==> src/rtl/im_loader.sv <==
// Byte-stream loader for instruction memory: a header byte, a 16-bit word count, then
// three bytes per 17-bit instruction. The CPU is stalled while a load is in progress.
module im_loader #(
   parameter int unsigned DEPTH   = 2048,
   parameter logic [7:0]  HDR     = 8'hA5,
   parameter int unsigned TIMEOUT = 50000
) (
   input  logic        clk,
   input  logic        rst,
   input  logic        byte_vld,
   input  logic [7:0]  byte_data,
   input  logic [15:0] cpu_addr,
   input  logic        cpu_rd_en,
   output logic [15:0] im_addr,
   output logic        im_rd_en,
   output logic        im_we,
   output logic [16:0] im_wdata,
   output logic        cpu_stall,
   output logic        done,
   output logic        err
);

   localparam int unsigned TW = $clog2(TIMEOUT + 1);

   localparam logic [2:0] IDLE   = 3'd0;
   localparam logic [2:0] CNT_HI = 3'd1;
   localparam logic [2:0] CNT_LO = 3'd2;
   localparam logic [2:0] B0     = 3'd3;
   localparam logic [2:0] B1     = 3'd4;
   localparam logic [2:0] B2     = 3'd5;
   localparam logic [2:0] DONE   = 3'd6;
   localparam logic [2:0] ERR    = 3'd7;

   logic [2:0]    state;
   logic [2:0]    state_nxt;
   logic [15:0]   wr_addr;
   logic [15:0]   count;
   logic [7:0]    cnt_hi;
   logic          instr_msb;
   logic [7:0]    instr_mid;
   logic [TW-1:0] idle_cnt;

   logic          loading;
   logic [15:0]   count_in;
   logic          count_bad;
   logic          last_word;
   logic          timeout_hit;

   assign loading     = (state == CNT_HI) || (state == CNT_LO) || (state == B0) ||
                        (state == B1) || (state == B2);
   assign count_in    = {cnt_hi, byte_data};
   assign count_bad   = (count_in == 16'd0) || (32'(count_in) > 32'(DEPTH));
   // wr_addr has already advanced past the previous word by the time a B2 byte can arrive
   assign last_word   = (wr_addr == (count - 16'd1));
   assign timeout_hit = loading && !byte_vld && (idle_cnt == TW'(TIMEOUT - 1));

   always_ff @(posedge clk or posedge rst) begin
      if (rst) state <= IDLE;
      else     state <= state_nxt;
   end

   always_comb begin
      state_nxt = state;
      case (state)
         IDLE, DONE, ERR: if (byte_vld && (byte_data == HDR)) state_nxt = CNT_HI;
         CNT_HI:          if (byte_vld) state_nxt = CNT_LO;
         CNT_LO:          if (byte_vld) state_nxt = count_bad ? ERR : B0;
         B0:              if (byte_vld) state_nxt = B1;
         B1:              if (byte_vld) state_nxt = B2;
         B2:              if (byte_vld) state_nxt = last_word ? DONE : B0;
         default:         state_nxt = IDLE;
      endcase
      if (timeout_hit) state_nxt = ERR;
   end

   // Byte capture, word assembly, write strobe and inter-byte idle counter
   always_ff @(posedge clk or posedge rst) begin
      if (rst) begin
         wr_addr   <= 16'd0;
         count     <= 16'd0;
         cnt_hi    <= 8'd0;
         instr_msb <= 1'b0;
         instr_mid <= 8'd0;
         idle_cnt  <= '0;
         im_we     <= 1'b0;
         im_wdata  <= 17'd0;
      end else begin
         im_we <= 1'b0;
         if (im_we) wr_addr <= wr_addr + 16'd1;

         if (loading) idle_cnt <= byte_vld ? '0 : idle_cnt + TW'(1);
         else         idle_cnt <= '0;

         if (byte_vld) begin
            case (state)
               CNT_HI: cnt_hi <= byte_data;
               CNT_LO: begin
                  count   <= count_in;
                  wr_addr <= 16'd0;
               end
               B0:     instr_msb <= byte_data[0];
               B1:     instr_mid <= byte_data;
               B2: begin
                  im_we    <= 1'b1;
                  im_wdata <= {instr_msb, instr_mid, byte_data};
               end
               default: ;
            endcase
         end
      end
   end

   // The final word's strobe lands in the first DONE cycle, so the write port keeps
   // priority over CPU fetches for that one cycle.
   assign cpu_stall = loading;
   assign done      = (state == DONE);
   assign err       = (state == ERR);
   assign im_addr   = (loading || im_we) ? wr_addr : cpu_addr;
   assign im_rd_en  = cpu_rd_en && !loading && !im_we;

endmodule

==> config.mk <==
export PLATFORM = asap7
export DESIGN_NAME = im_loader
export DESIGN_NICKNAME = d
export VERILOG_FILES = /design/src/rtl/im_loader.sv
export SDC_FILE = /design/constraint.sdc
export NUM_CORES = 1
export LEC_CHECK = 0
export ABC_AREA = 1
export BUFFER_PORTS_ARGS = -buffer_cell BUFx2_ASAP7_75t_R
export CAP_MARGIN = 20
export CORE_MARGIN = 1
export CORE_UTILIZATION = 64
export CORNER = TC
export DETAILED_ROUTE_END_ITERATION = 10
export PLACE_DENSITY = 0.94
export SLEW_MARGIN = 20
export SYNTH_ARGS = -nofsm -noshare
export SYNTH_HDL_FRONTEND = slang
export SYNTH_SLANG_ARGS = --single-unit
==> constraint.sdc <==
# times in ps, capacitances in fF
create_clock -name clk -period 972 [get_ports clk]
set_clock_uncertainty 5 [all_clocks]
set_input_delay 48.6 -clock clk [delete_from_list [all_inputs] [get_ports clk]]
set_output_delay 48.6 -clock clk [all_outputs]
set_load 0.5 [all_outputs]
Word-level counts from Yosys, hierarchy flattened. Index checks and enable logic that the tools add are counted.

Register bits after elaboration: 86. Bits of input ports: 28. Output and inout port bits: 38. Logic and storage cells: 70.

Add/sub/neg operators: 3. Magnitude comparators: 1. Equal/unequal tests: 16. Multiplexer cells: 18. Reduce and logical (&&, ||, !) cells: 23.

Operators with widths (number): $mux 16 (6); $add 16x1->16 const B (2); $mux 3 (9); $ne 3x3->1 const B (6); $pmux 3 s6 (1); $eq 16x16->1 (1); $eq 16x16->1 const B (1); $gt 16x12->1 const B (1); $logic_not 16->1 (1); $sub 16x1->16 const B (1); $eq 3x3->1 const B (4); $reduce_and 2->1 (5); $eq 8x8->1 const B (1); $eq 3x2->1 const B (2); $logic_or 1x1->1 (6); $reduce_and 6->1 (1); $logic_and 1x1->1 (5); $eq 3x1->1 const B (1); $logic_not 1->1 (3); $logic_not 3->1 (1); $reduce_or 3->1 (1); $mux 1 (2).

Depth between registers and ports, before layout. Gate-level depths: netlist of the first run.

Depth in word-level cells: 9. Gate-level depth with buffers: 13. Mapped depth without buffers: 13.

Worst setup path after synthesis of the first run. Ideal clock, no wire load.

Kind: register to register. Start: reg count[7]. End: reg state[0]. Setup time: 24.5 ps. Data arrival time: 296.0 ps. Required time: 942.5 ps. Slack: 646.5 ps. Stages on the path, launching flop included: 13. Buffers on the path: 0. Period minus slack after synthesis: 325.5 ps. Cell sequence: DFFASRHQNx1 -> NAND2x1 -> NOR2x1 -> NAND2x1 -> NOR2x2 -> NAND2x1 -> XOR2x1 -> NOR2x1 -> NAND2x1 -> NOR2x1 -> NAND2x1 -> OAI21x1 -> AOI21x1.

Word-level cells in the longest chain between the ends: 6.

RTL lines: from (decl) (RTL line 37) `logic [15:0] count;`; from (signal assigned) (RTL line 98) `count <= count_in;`; $sub 16x1->16 (RTL line 54) `assign last_word = (wr_addr == (count - 16'd1));`; $eq 16x16->1 (RTL line 54); $mux 3 (2 in series) (RTL line 70) `B2: if (byte_vld) state_nxt = last_word ? DONE : B0;`; $pmux 3 s6 (RTL line 64) `case (state)`; $mux 3 (RTL line 73) `if (timeout_hit) state_nxt = ERR;`; to (signal assigned) (RTL line 59) `else state <= state_nxt;`; to (decl) (RTL line 34) `logic [2:0] state;`.

Every way passes these cells. The select of a mux whose other input is x is not followed. A chain may end at the register's enable or synchronous reset.

Worst setup path in the final report of the first run.
Start: reg state[1]. End: out im_addr[10].

Word-level cells in the longest chain between the ends: 7. Elaborated cells between the ends (all ways): 11. Those cells by class: eq/ne (5); mux (1); reduce/logical (5).

RTL lines: $eq 3x1->1 / $eq 3x2->1 (equally long branches) (RTL line 49) `assign loading = (state == CNT_HI) || (state == CNT_LO) || (state == B0) ||`; $logic_or 1x1->1 (3 in series) (RTL line 49); $logic_or 1x1->1 (*) (RTL line 50) `(state == B1) || (state == B2);`; $logic_or 1x1->1 (*) (RTL line 118) `assign im_addr = (loading || im_we) ? wr_addr : cpu_addr;`; $mux 16 (*) (RTL line 118); to (decl) (RTL line 14) `output logic [15:0] im_addr,`.

Mark *: on every way between the ends. The rest lies on a longest branch, timed or not.

==> results summary, run 1 <==
In this run the clock root is driven by a BUFx4. The share of total power dissipated in combinational logic is 0.525. The power density of the placed cells came out at 5770 nW/µm². The leakage power came out at 58.0 nW. In this run the standard cell core region covers between 100 and 150 µm².

The instance count along the most critical hold path came out at 2. Entering global routing, the biggest net connects 57 pins. The netlist area before placement is 78.4 µm².

The kind of critical path is flip-flop to output pin. The number of placement rows is 40. The top achievable clock speed came out at 2.41 GHz. The internal power came out at 0.290 mW.

The number of hold violations in the final report is 0. Setup repair after global routing left no endpoint under its margin. The clock passes through at most 2 buffers.

In this run the mean area of a mapped cell was approximately 0.13 µm². The count of filler cells inserted in the layout came out at around 550. The placer congestion estimate is 0.566. Of the total power, registers draw 0.350. The relative area change from synthesis to final layout came out at 14.5%. In the synthesized netlist, the number of instances is about 600. The largest driver fanout on the critical path came out at 15. Across the run, the number of max-cap violations was 0. The register area share after synthesis came out at 0.416. The number of nets with antenna violations after routing came out at 0. The H-tree depth reported by CTS came out at 3. For the worst setup path, the data arrival time is around 360 ps.

The clock drives 86 sinks. The total detailed-routing wirelength is 1470 µm. In this run the tool buffered the top-level ports with 65 buffer cells. The post-detailed-route DRC marker count is 0. Of the total power, the clock network draws 0.124.

The share of synthesized area in the top cell type comes to 0.416. The layout net count is between 700 and 800. The count of pins over their slew limit was 0.

The vias after detailed routing came out at 5,509. Timing analysis after detailed placement gives a worst setup slack of 606 ps. The clock-pin transition on the worst setup and hold timing paths is around 28 ps.

TritonCTS built the clock tree. The setup total negative slack came out at 0 ps. The placed wire-length estimate after detailed placement came out at between 1000 and 1500 µm.

The floorplan step defined a die boundary enclosing about 170 µm². The worst setup path is launched from a flip-flop. Setup violations remaining at the end of the flow were counted as 0. The routed wire length per instance came out at 1.75 µm.

Ranked by total cell area, the synthesized netlist is headed by DFFASRHQNx1 (42%), NOR2x1 (12%), AO21x1 (8.7%). The slew at the pin closest to its max-slew limit came out at ~170 ps. The horizontal die dimension is 13.1 µm.

Pin placement for this block handled 66 I/O pins. The distinct cell type count after synthesis is 40. The most used flip-flop cell after synthesis is DFFASRHQNx1. 0 antenna diodes ended up in the layout. The setup slack after layout came out at 558 ps. The via count of the first global-routing pass is 5,179.

The reported net switching power is 0.228 mW. The design draws 0.518 mW. The overall die height is 13.1 µm.

The fraction of layout instances using a drive strength above 1 is 0.194. For this configuration, the core starts out at a cell density of 0.659. The total iterations of the first detailed-routing run is 3.

The cell type with the largest total area after synthesis is DFFASRHQNx1. The cell count of the worst reg-to-reg path is 6. The wire length of the first global-routing pass is 2370 µm. Of the available clock period, the critical path in the final layout requires 0.426.

The minimum period implied by the final worst setup slack is 414 ps. The number of DRC violations after detailed-routing iteration 0 came out at 135. In this run the worst hold path is classified as primary input to flip-flop. The worst-skew pair later-pin latency is about 66 ps. The flow ran to the end, and the final reports show no timing, DRC or antenna violations. At the worst endpoint, the required time is 918 ps. STA classifies the critical path endpoint as an output pin. The maximum vdd ir drop came out at 2570 µV. Measured against its own limit, the worst slew margin works out to 0.465. The average via count per standard cell is 6.58. The total CTS buffers came out at 9.

The total of warnings raised by yosys is 1. Across every metal layer, demand over resource in global routing totals 0.106. The async set or reset register ratio after synthesis came out at 1.00.

The total grt overflow came out at 0. Of the total power, the share spent switching nets is 0.440. The number of synthesized register bits came out at 86.
==> kinds of logic after synthesis <==
group                     share of synthesized area
xor gates and xnor gates                     0.0372
AOI/OAI and AO/OA                             0.143
and+or+nand+nor                               0.323
DFF                                           0.416
buffers and inverters                        0.0805
other                                      0.000558
==> critical path, stage by stage, from the launching register on <==
cell	delay (ps)
DFFASRHQNx1	87
AND2x4	32
NAND2x1	10
OA21x2	34
NOR2x1	40
BUFx6f	40
NOR2x1	12
AO21x1	18
BUFx2	18
==> cell usage after synthesis, drive strengths merged, types with 6 or more instances <==
cell type	count
NOR2	112
OR3	13
NAND3	13
AND2	10
AOI21	18
AO21	78
BUF	21
NAND2	62
DFFASRHQN	86
OA21	6
XNOR2	6
AND3	40
XOR2	12
OAI21	12
INV	100
==> cells in the final DEF, fill, tap and decap left out, types with 6 or more instances in the layout <==
cell type    instances
NOR2x1             106
INVx1               96
DFFASRHQNx1         86
TIEHIx1             86
AO21x1              78
BUFx2               70
NAND2x1             55
AND3x1              37
AOI21x1             18
NAND3x1             12
OAI21x1             12
OR3x1               11
XOR2x2              11
BUFx4                9
AND2x2               7
NAND2x2              7
OA21x2               6
NOR2x2               6
==> power groups by stage <==
stage                     clock [mW]  sequential [mW]  combinational, mW
final                         0.0643            0.182              0.272
after global routing          0.0673            0.184              0.285
after detailed placement           0            0.184              0.270
after CTS                     0.0637            0.182              0.271
after floorplan                    0            0.175              0.235
after global placement             0            0.183              0.260
==> metrics by stage <==
stage / instance area [µm²] / hold WS (ps) / cells / utilization
after floorplan: 82.1 / 51.5 / 689 / -
after global placement: 87.5 / 64.9 / 815 / 0.736
after detailed placement: 87.8 / 65.4 / 817 / 0.738
after CTS: 89.5 / 0.954 / 833 / 0.753
after global routing: 89.8 / 0.180 / 837 / 0.755
final: 89.8 / 2.84 / 837 / 0.755
==> per-layer routing <==
layer	vias to the layer above	GRT usage	routed length, µm
M7	-	0	0
M6	0	0	0
M5	0	0.0246	41
M4	44	0.0310	158
M3	355	0.239	811
M2	3006	0.222	455
M1	2104	-	-
==> final timing paths <==
kind / start / to / slack [ps]
min in group asynchronous: rst / idle_cnt[9] / 21
worst min-delay path: byte_data[6] / im_wdata[6] / 3
worst max-delay path: state[1] / im_addr[10] / 558
worst max register to register: state[1] / wr_addr[11] / 598
worst min register to register: instr_mid[7] / instr_mid[7] / 65
max in group asynchronous: rst / count[13] / 805
==> flip-flops by register name (all words and copies together) (netlist names) <==
| name | cells |
|---|---|
| state | 3 |
| cnt_hi | 8 |
| im_we | 1 |
| count | 16 |
| instr_mid | 8 |
| wr_addr | 16 |
| im_wdata | 17 |
| idle_cnt | 16 |
| instr_msb | 1 |
==> what timing repair did <==
action / CTS / global route
setup buffers: 0 / 0
endpoints found under the setup margin: 0 / 0
resized for setup: 0 / 0
endpoints found under the hold margin: 0 / 8
hold buffers: 0 / 4
==> cell type report <==
class	instances	area [µm²]	share of cell area
repair buffers	73	5.50	0.0612
flip-flops and latches	86	32.6	0.363
inverters	100	4.46	0.0497
clock buffers	12	1.34	0.0149
multi-input cells	396	39.5	0.439
clock inverters	4	0.365	0.00406
well taps	80	2.33	0.0260
tie cells	86	3.76	0.0419
No activity file was read; power rests on OpenSTA's default activity.
==> run 2: changes to the inputs <==
--- a/config.mk
+++ b/config.mk
@@ -9,10 +9,10 @@
 export BUFFER_PORTS_ARGS = -buffer_cell BUFx2_ASAP7_75t_R
 export CAP_MARGIN = 20
 export CORE_MARGIN = 1
-export CORE_UTILIZATION = 64
+export CORE_UTILIZATION = 60
 export CORNER = TC
 export DETAILED_ROUTE_END_ITERATION = 10
-export PLACE_DENSITY = 0.94
+export PLACE_DENSITY = 0.9
 export SLEW_MARGIN = 20
 export SYNTH_ARGS = -nofsm -noshare
 export SYNTH_HDL_FRONTEND = slang
==> constraint.sdc (replaced) <==
# times in ps, capacitances in fF
create_clock -name clk -period 425 [get_ports clk]
set_clock_uncertainty 5 [all_clocks]
set_input_delay 21.25 -clock clk [delete_from_list [all_inputs] [get_ports clk]]
set_output_delay 21.25 -clock clk [all_outputs]
set_load 0.5 [all_outputs]
==> results summary, run 2 (synthesized netlist as in run 1, its figures left out) <==
The run finished with clean final reports. The cell count of the worst reg-to-reg path came out at 6 (unchanged). The minimum setup slack among reg-to-reg paths came to 55 ps (-543 ps).

The floorplan core area is 129 µm² (+8.6%). The instance count along the most critical hold path came to 3 (+1). The largest driver fanout on the critical path was 33 (+18). The power density of the placed cells is 12,900 nW/µm² (+120%). The number of port buffers is 65 (unchanged).

The maximum count of clock buffers along a single path came out at 2 (unchanged). The critical path is of the flip-flop to output pin type. The min-delay analysis places its worst path in the category primary input to flip-flop.

The floorplan die area is 180 µm² (+5.6%). The startpoint of the lowest-slack register-to-register path is state[1]. Of the available clock period, the critical path in the final layout requires 0.902.

The total iterations of the first detailed-routing run came out at 4 (+1). The count of pins over their slew limit is 0 (unchanged). The total CTS buffers is 9 (unchanged). The number of buffer and inverter stages on the critical path is 2 (unchanged). The post-detailed-route DRC marker count was 0 (unchanged).

The number of setup violations in the final report came out at 0 (unchanged). The largest net degree at the start of global routing came out at 87 (+53%). The number of placement rows came out at 42 (+5.0%). The fraction of layout instances using a drive strength above 1 is 0.208 (+0.0136). The max-cap check violation count came to 0 (unchanged). The total detailed-routing wirelength came to 1440 µm (-1.6%). The number of nets with antenna violations after routing came out at 0 (unchanged). The clock sink count is 86 (unchanged).

Setup repair after global routing left no endpoint under its margin. The worst hold path terminates at instr_mid[5]. The effective utilization at floorplan came to 0.607 (-0.0522). STA classifies the critical path endpoint as an output pin.

The placer congestion estimate is 0.564 (-0.23%). The combined global-route utilization of all metal layers is 0.102 (-0.00457). The source of the worst hold timing path is byte_vld. The sequential cell area came to 32.6 µm² (unchanged).

The maximum vdd ir drop came out at 3750 µV (+46%). The average via count per standard cell came out at 6.38 (-3.0%). The critical path goes through AND2x4, NAND2x1, OA21x2, NOR2x1, BUFx3, NOR2x1, AO21x1, BUFx2. The largest register by flop count is im_wdata. The post-route core utilization came out at 0.702 (-0.0532). The routed wire length per instance is 1.69 µm (-3.6%).

The relative area change from synthesis to final layout is 15.6%. In this run the clock root is driven by a BUFx4. The H-tree depth reported by CTS is 3 (unchanged). The placed wire-length estimate after detailed placement came out at 1100 µm (-3.1%).

Leaving out fill and tap cells, the most frequent cells in the layout are NOR2x1 (106), INVx1 (96), DFFASRHQNx1 (86), TIEHIx1 (86), BUFx2 (85). The setup total negative slack came out at 0 ps (unchanged). The slew at the pin closest to its max-slew limit is 186 ps (+14.8 ps). The layout net count came to 794 (+1.8%). The number of DRC violations after detailed-routing iteration 0 was 109 (-19%). The worst slew slack as a fraction of its limit came out at 0.419 (-0.0462). Counting I/O delays and the setup requirement, the final critical path takes 383 ps. The leakage power came out at 58.5 nW (+0.95%).

The count of filler cells inserted in the layout was 580 (+5.1%). The flip-flop count of the largest register, all copies and words added is 17 (unchanged). The final non-filler cell area came out at 90.7 µm² (+0.96%). The clock-pin transition on the worst setup and hold timing paths came out at 26 ps (about the same).

The endpoint of the worst register-to-register path is wr_addr[11]. Leaving out fill and tap cells, the most frequent cell in the layout is NOR2x1. The combined area of the multi-input logic cells was 39.5 µm² (unchanged).

The standard cell area after detailed placement is 87.9 µm² (about the same). The peak per-stage delay on the critical path is 85 ps (-2 ps). Among the stages of the critical path, the cell type that occurs most often is NOR2x1.

The wire length of the first global-routing pass is 2400 µm (+1.5%). The kind of cell with the highest combined delay along the critical path is flip-flops. The via count of the first global-routing pass was 5,261 (+1.6%). The worst-skew pair later-pin latency came out at 64 ps (-2 ps). The number of hold violations in the final report came out at 0 (unchanged). The horizontal die dimension is 13.4 µm (+2.8%). The total grt overflow came out at 0 (unchanged).

The number of gates given a new drive strength after cts came out at 0 (unchanged). The number of top-level design ports is 66 (unchanged). STA classifies the critical path startpoint as a flip-flop. TritonCTS built the clock tree.

The critical path arrival is 357 ps (-4 ps). The cell type of the slowest stage on the worst timing path is DFFASRHQNx1. The worst hold slack came out at 4.93 ps (+2.09 ps). The vias after detailed routing is 5,451 (-1.1%).

The top achievable clock speed is 2.61 GHz. The overall die height is 13.4 µm (+2.8%). The data required time at the worst endpoint came to 399 ps (-520 ps).

The count of antenna diodes in the layout came out at 0 (unchanged).
==> run 2: cell count changes in the layout (fill, tap and decap cells not counted), sizes merged <==
cell / before / now
BUF: 85 / 99
INV: 104 / 103
==> run 2: worst max path at each step <==
| stage | depth (start not counted) | startpoint | to | slack, ps |
|---|---|---|---|---|
| 2_1_floorplan | 12 | count[7] | state[0] | 99 |
| 5_1_grt | 8 | state[1] | im_addr[10] | 26 |
| 3_3_place_gp | 6 | state[1] | wr_addr[11] | 76 |
| 3_5_place_dp | 6 | state[1] | wr_addr[11] | 61 |
| 6_report | 8 | state[1] | im_addr[15] | 42 |
| 4_1_cts | 8 | state[1] | im_addr[15] | 44 |
==> run 2: timing repair <==
item / in CTS / in global routing
endpoints found under the hold margin: 116 / 5
hold buffers: 17 / 1
setup buffers: 0 / 0
==> run 2: cell type report <==
| type | instances | area share |
|---|---|---|
| Multi-Input combinational cell | 396 | 0.435 |
| Sequential cell | 86 | 0.359 |
| Timing Repair Buffer | 87 | 0.0712 |
| Inverter | 100 | 0.0492 |
| Tie cell | 86 | 0.0415 |
| Tap cell | 84 | 0.0270 |
| Clock buffer | 12 | 0.0137 |
| Clock inverter | 3 | 0.00273 |
==> run 2: worst reg2reg max path, stage delays in order (launching register included) <==
cell and delay [ps]:
DFFASRHQNx1 85, INVx1 34, NAND2x1 28, NOR2x1 32
AND2x4 47, INVx1 71, AND3x2 51
==> run 2: stage by stage <==
stage	instances	worst slack, ps	power, mW
final	854	41.7	1.17
after global routing	854	26.3	1.21
after CTS	853	43.8	1.17
after detailed placement	821	61.1	1.03
after global placement	821	75.5	1.02
after floorplan	689	99.5	0.937
==> run 2: layer usage <==
layer / vias up / GRT usage / routed length [µm]
M7: - / 0 / 0
M6: 0 / 0 / 0
M5: 0 / 0.0276 / 41
M4: 49 / 0.0215 / 153
M3: 361 / 0.228 / 788
M2: 2910 / 0.218 / 459
M1: 2131 / - / -
==> run 2: where the power goes <==
| part | switching, mW | total, mW | internal (mW) |
|---|---|---|---|
| clock network | 0.0793 | 0.133 | 0.0540 |
| registers | 0.0987 | 0.416 | 0.318 |
| logic | 0.335 | 0.617 | 0.282 |
| total | 0.513 | 1.17 | 0.653 |
==> run 3: changes to the inputs <==
--- a/config.mk
+++ b/config.mk
@@ -11,6 +11,7 @@
 export CORE_MARGIN = 1
 export CORE_UTILIZATION = 60
 export CORNER = TC
+export CTS_BUF_LIST = BUFx4_ASAP7_75t_R BUFx8_ASAP7_75t_R BUFx16f_ASAP7_75t_R
 export DETAILED_ROUTE_END_ITERATION = 10
 export PLACE_DENSITY = 0.9
 export SLEW_MARGIN = 20
==> results summary, run 3 (synthesized netlist as in run 1, its figures left out) <==
The data required time at the worst endpoint is 399 ps (about the same). The fraction of layout instances using a drive strength above 1 came to 0.208 (unchanged). The count of antenna diodes in the layout is 0 (unchanged). STA classifies the critical path startpoint as a flip-flop.

The number of setup violations in the final report was 0 (unchanged). The leakage power came out at 58.6 nW (+0.17%). The timing endpoint of the critical path is im_addr[15].

The number of placement rows is 42 (unchanged). The switching portion of total power came out at 0.438 (-0.00170). The clock-pin transition on the worst setup and hold timing paths was 25 ps (about the same). The number of nets with antenna violations after routing is 0 (unchanged). Setup repair after global routing left no endpoint under its margin. The worst register-to-register path begins at state[1]. The placer congestion estimate is 0.564 (unchanged). The count of filler cells inserted in the layout is 576 (-0.69%).

The post-route core utilization came out at 0.702 (about the same). The post-route fraction of the period consumed by the critical path is 0.902 (about the same). The slew at the pin closest to its max-slew limit came out at 188 ps (+2.13 ps). The flip-flop count of the largest register, all copies and words added came out at 17 (unchanged). The critical path in this run is classified as flip-flop to output pin.

The number of hold violations in the final report came to 0 (unchanged). The internal power came out at 0.657 mW (+0.56%). The top achievable clock speed came out at 2.61 GHz (about the same).

The worst slew slack as a fraction of its limit came out at 0.412 (-0.00665). The number of cells after detailed placement came to 821 (unchanged). The total iterations of the first detailed-routing run is 3 (-1). The placed wire-length estimate after detailed placement came out at 1100 µm (unchanged). The setup total negative slack came out at 0 ps (unchanged). The maximum count of clock buffers along a single path came to 2 (unchanged). The horizontal die dimension came out at 13.4 µm (unchanged). TritonCTS built the clock tree. The largest net degree at the start of global routing is 87 (unchanged). The post-place setup slack is 61.1 ps (unchanged). The endpoint identified for the worst register-to-register timing path is wr_addr[11]. The most numerous cell on the critical path is NOR2x1. The maximum vdd ir drop came out at 3650 µV (-2.6%). The routed wire length per instance is 1.68 µm (-0.35%). The largest driver fanout on the critical path is 33 (unchanged).

The sequential share of power is 0.356 (about the same). The power density of the placed cells was 12,900 nW/µm² (+0.19%). The H-tree depth reported by CTS is 3 (unchanged). The layout net count is 794 (unchanged). The proportion of power drawn by the clock network was 0.117 (+0.003). The number of non-filler instances in the completed layout came to 854 (unchanged). The cell count of the worst reg-to-reg path came out at 6 (unchanged). The count of pins over their slew limit is 0 (unchanged).

The floorplan core area came out at 129 µm² (unchanged). The critical path starts at state[1]. The worst-skew pair later-pin latency is 64 ps (about the same).

The overall die height came out at 13.4 µm (unchanged). The critical path arrival came out at 357 ps (about the same). The total CTS buffers is 9 (unchanged). The total grt overflow is 0 (unchanged). In this run the worst hold path is classified as primary input to flip-flop. The wire length of the first global-routing pass is 2400 µm (about the same). Walking the worst path, the cells encountered are AND2x4, NAND2x1, OA21x2, NOR2x1, BUFx3, NOR2x1, AO21x1, BUFx2. The number of top-level design ports came out at 66 (unchanged). The number of port buffers came out at 65 (unchanged). The reported net switching power came out at 0.512 mW (-0.14%). The relative area change from synthesis to final layout was 15.7% (about the same).

The max-cap check violation count is 0 (unchanged). The run finished with clean final reports. The effective utilization at floorplan came to 0.607 (unchanged).

The post-detailed-route DRC marker count came out at 0 (unchanged). The via count of the first global-routing pass came to 5,269 (+0.15%). The cell type of the slowest stage on the worst timing path is DFFASRHQNx1. The combinational group share of total power is 0.527 (-0.002). The average via count per standard cell is 6.42 (+0.64%).

The total detailed-routing wirelength came to 1440 µm (-0.35%). The peak per-stage delay on the critical path is 85 ps (about the same). The setup slack after layout is 41.4 ps (-0.215 ps). The floorplan die area is 180 µm² (unchanged). The vias after detailed routing came out at 5,486 (+0.64%). The number of DRC violations after detailed-routing iteration 0 came out at 127 (+17%).

The minimum setup slack among reg-to-reg paths came to 54 ps (about the same). The clock sink count came out at 86 (unchanged). The kind of end point of the critical path is an output pin. CTS placed an instance of BUFx4 at the clock tree root.

im_wdata holds more flip-flops than any other register. The minimum period implied by the final worst setup slack is 384 ps (+0.215 ps). The library cell used most frequently in the layout, excluding fill and tap cells, is NOR2x1. In the layout the commonest cells are NOR2x1 (106), INVx1 (96), DFFASRHQNx1 (86), TIEHIx1 (86), BUFx2 (83). The combined global-route utilization of all metal layers is 0.102 (-0.000162).
==> run 3: worst min path at each step <==
| stage | from | end | depth (start not counted) |
|---|---|---|---|
| after floorplan | byte_data[1] | count[1] | 1 |
| after global routing | byte_vld | instr_mid[7] | 3 |
| after detailed placement | byte_data[4] | count[4] | 2 |
| after CTS | byte_vld | instr_mid[5] | 3 |
| after global placement | byte_data[3] | count[3] | 2 |
| final | byte_vld | instr_mid[5] | 3 |
==> run 3: per-layer routing <==
layer  share of wire  wire [µm]  vias to the layer above  GRT usage
M1                 -          -                     2130          -
M2              0.32        455                     2935      0.217
M3              0.55        788                      371      0.227
M4              0.11        153                       50     0.0215
M5             0.029         41                        0     0.0276
M6                 0          0                        0          0
M7                 0          0                        -          0
==> run 3: stage by stage <==
step | instance area, µm² | power [mW] | hold WS [ps]
floorplan | 82.1 | 0.937 | 24.1
global placement | 87.9 | 1.02 | 47.8
detailed placement | 87.9 | 1.03 | 48.0
CTS | 90.7 | 1.17 | 3.80
global route | 90.7 | 1.22 | 1.84
finish | 90.7 | 1.17 | 5.46
==> run 3: area by class of cell <==
type,instances,area (µm²),area share
Multi-Input combinational cell,396,39.5,0.435
Sequential cell,86,32.6,0.359
Timing Repair Buffer,87,6.46,0.0712
Inverter,100,4.46,0.0492
Tie cell,86,3.76,0.0415
Tap cell,84,2.45,0.0270
Clock buffer,12,1.30,0.0143
Clock inverter,3,0.248,0.00273
==> run 3: timing repair <==
action	in CTS	in global routing
endpoints found under the hold margin	116	5
gates resized for setup	0	0
setup buffers	0	0
setup endpoints to repair	0	0
hold buffers	17	1
==> run 3: worst max-delay path: cells and delay by family (launching register included) <==
family,cells,cell delay [ps]
compound gates,2,53
flops,1,85
simple gates,4,72
buf+inv,2,69
==> run 3: power by group through the flow <==
stage | Sequential, mW | Combinational (mW) | Clock, mW
after CTS | 0.416 | 0.615 | 0.139
final | 0.416 | 0.616 | 0.137
after global routing | 0.422 | 0.649 | 0.146
after detailed placement | 0.422 | 0.611 | 0
after global placement | 0.419 | 0.597 | 0
after floorplan | 0.399 | 0.537 | 0
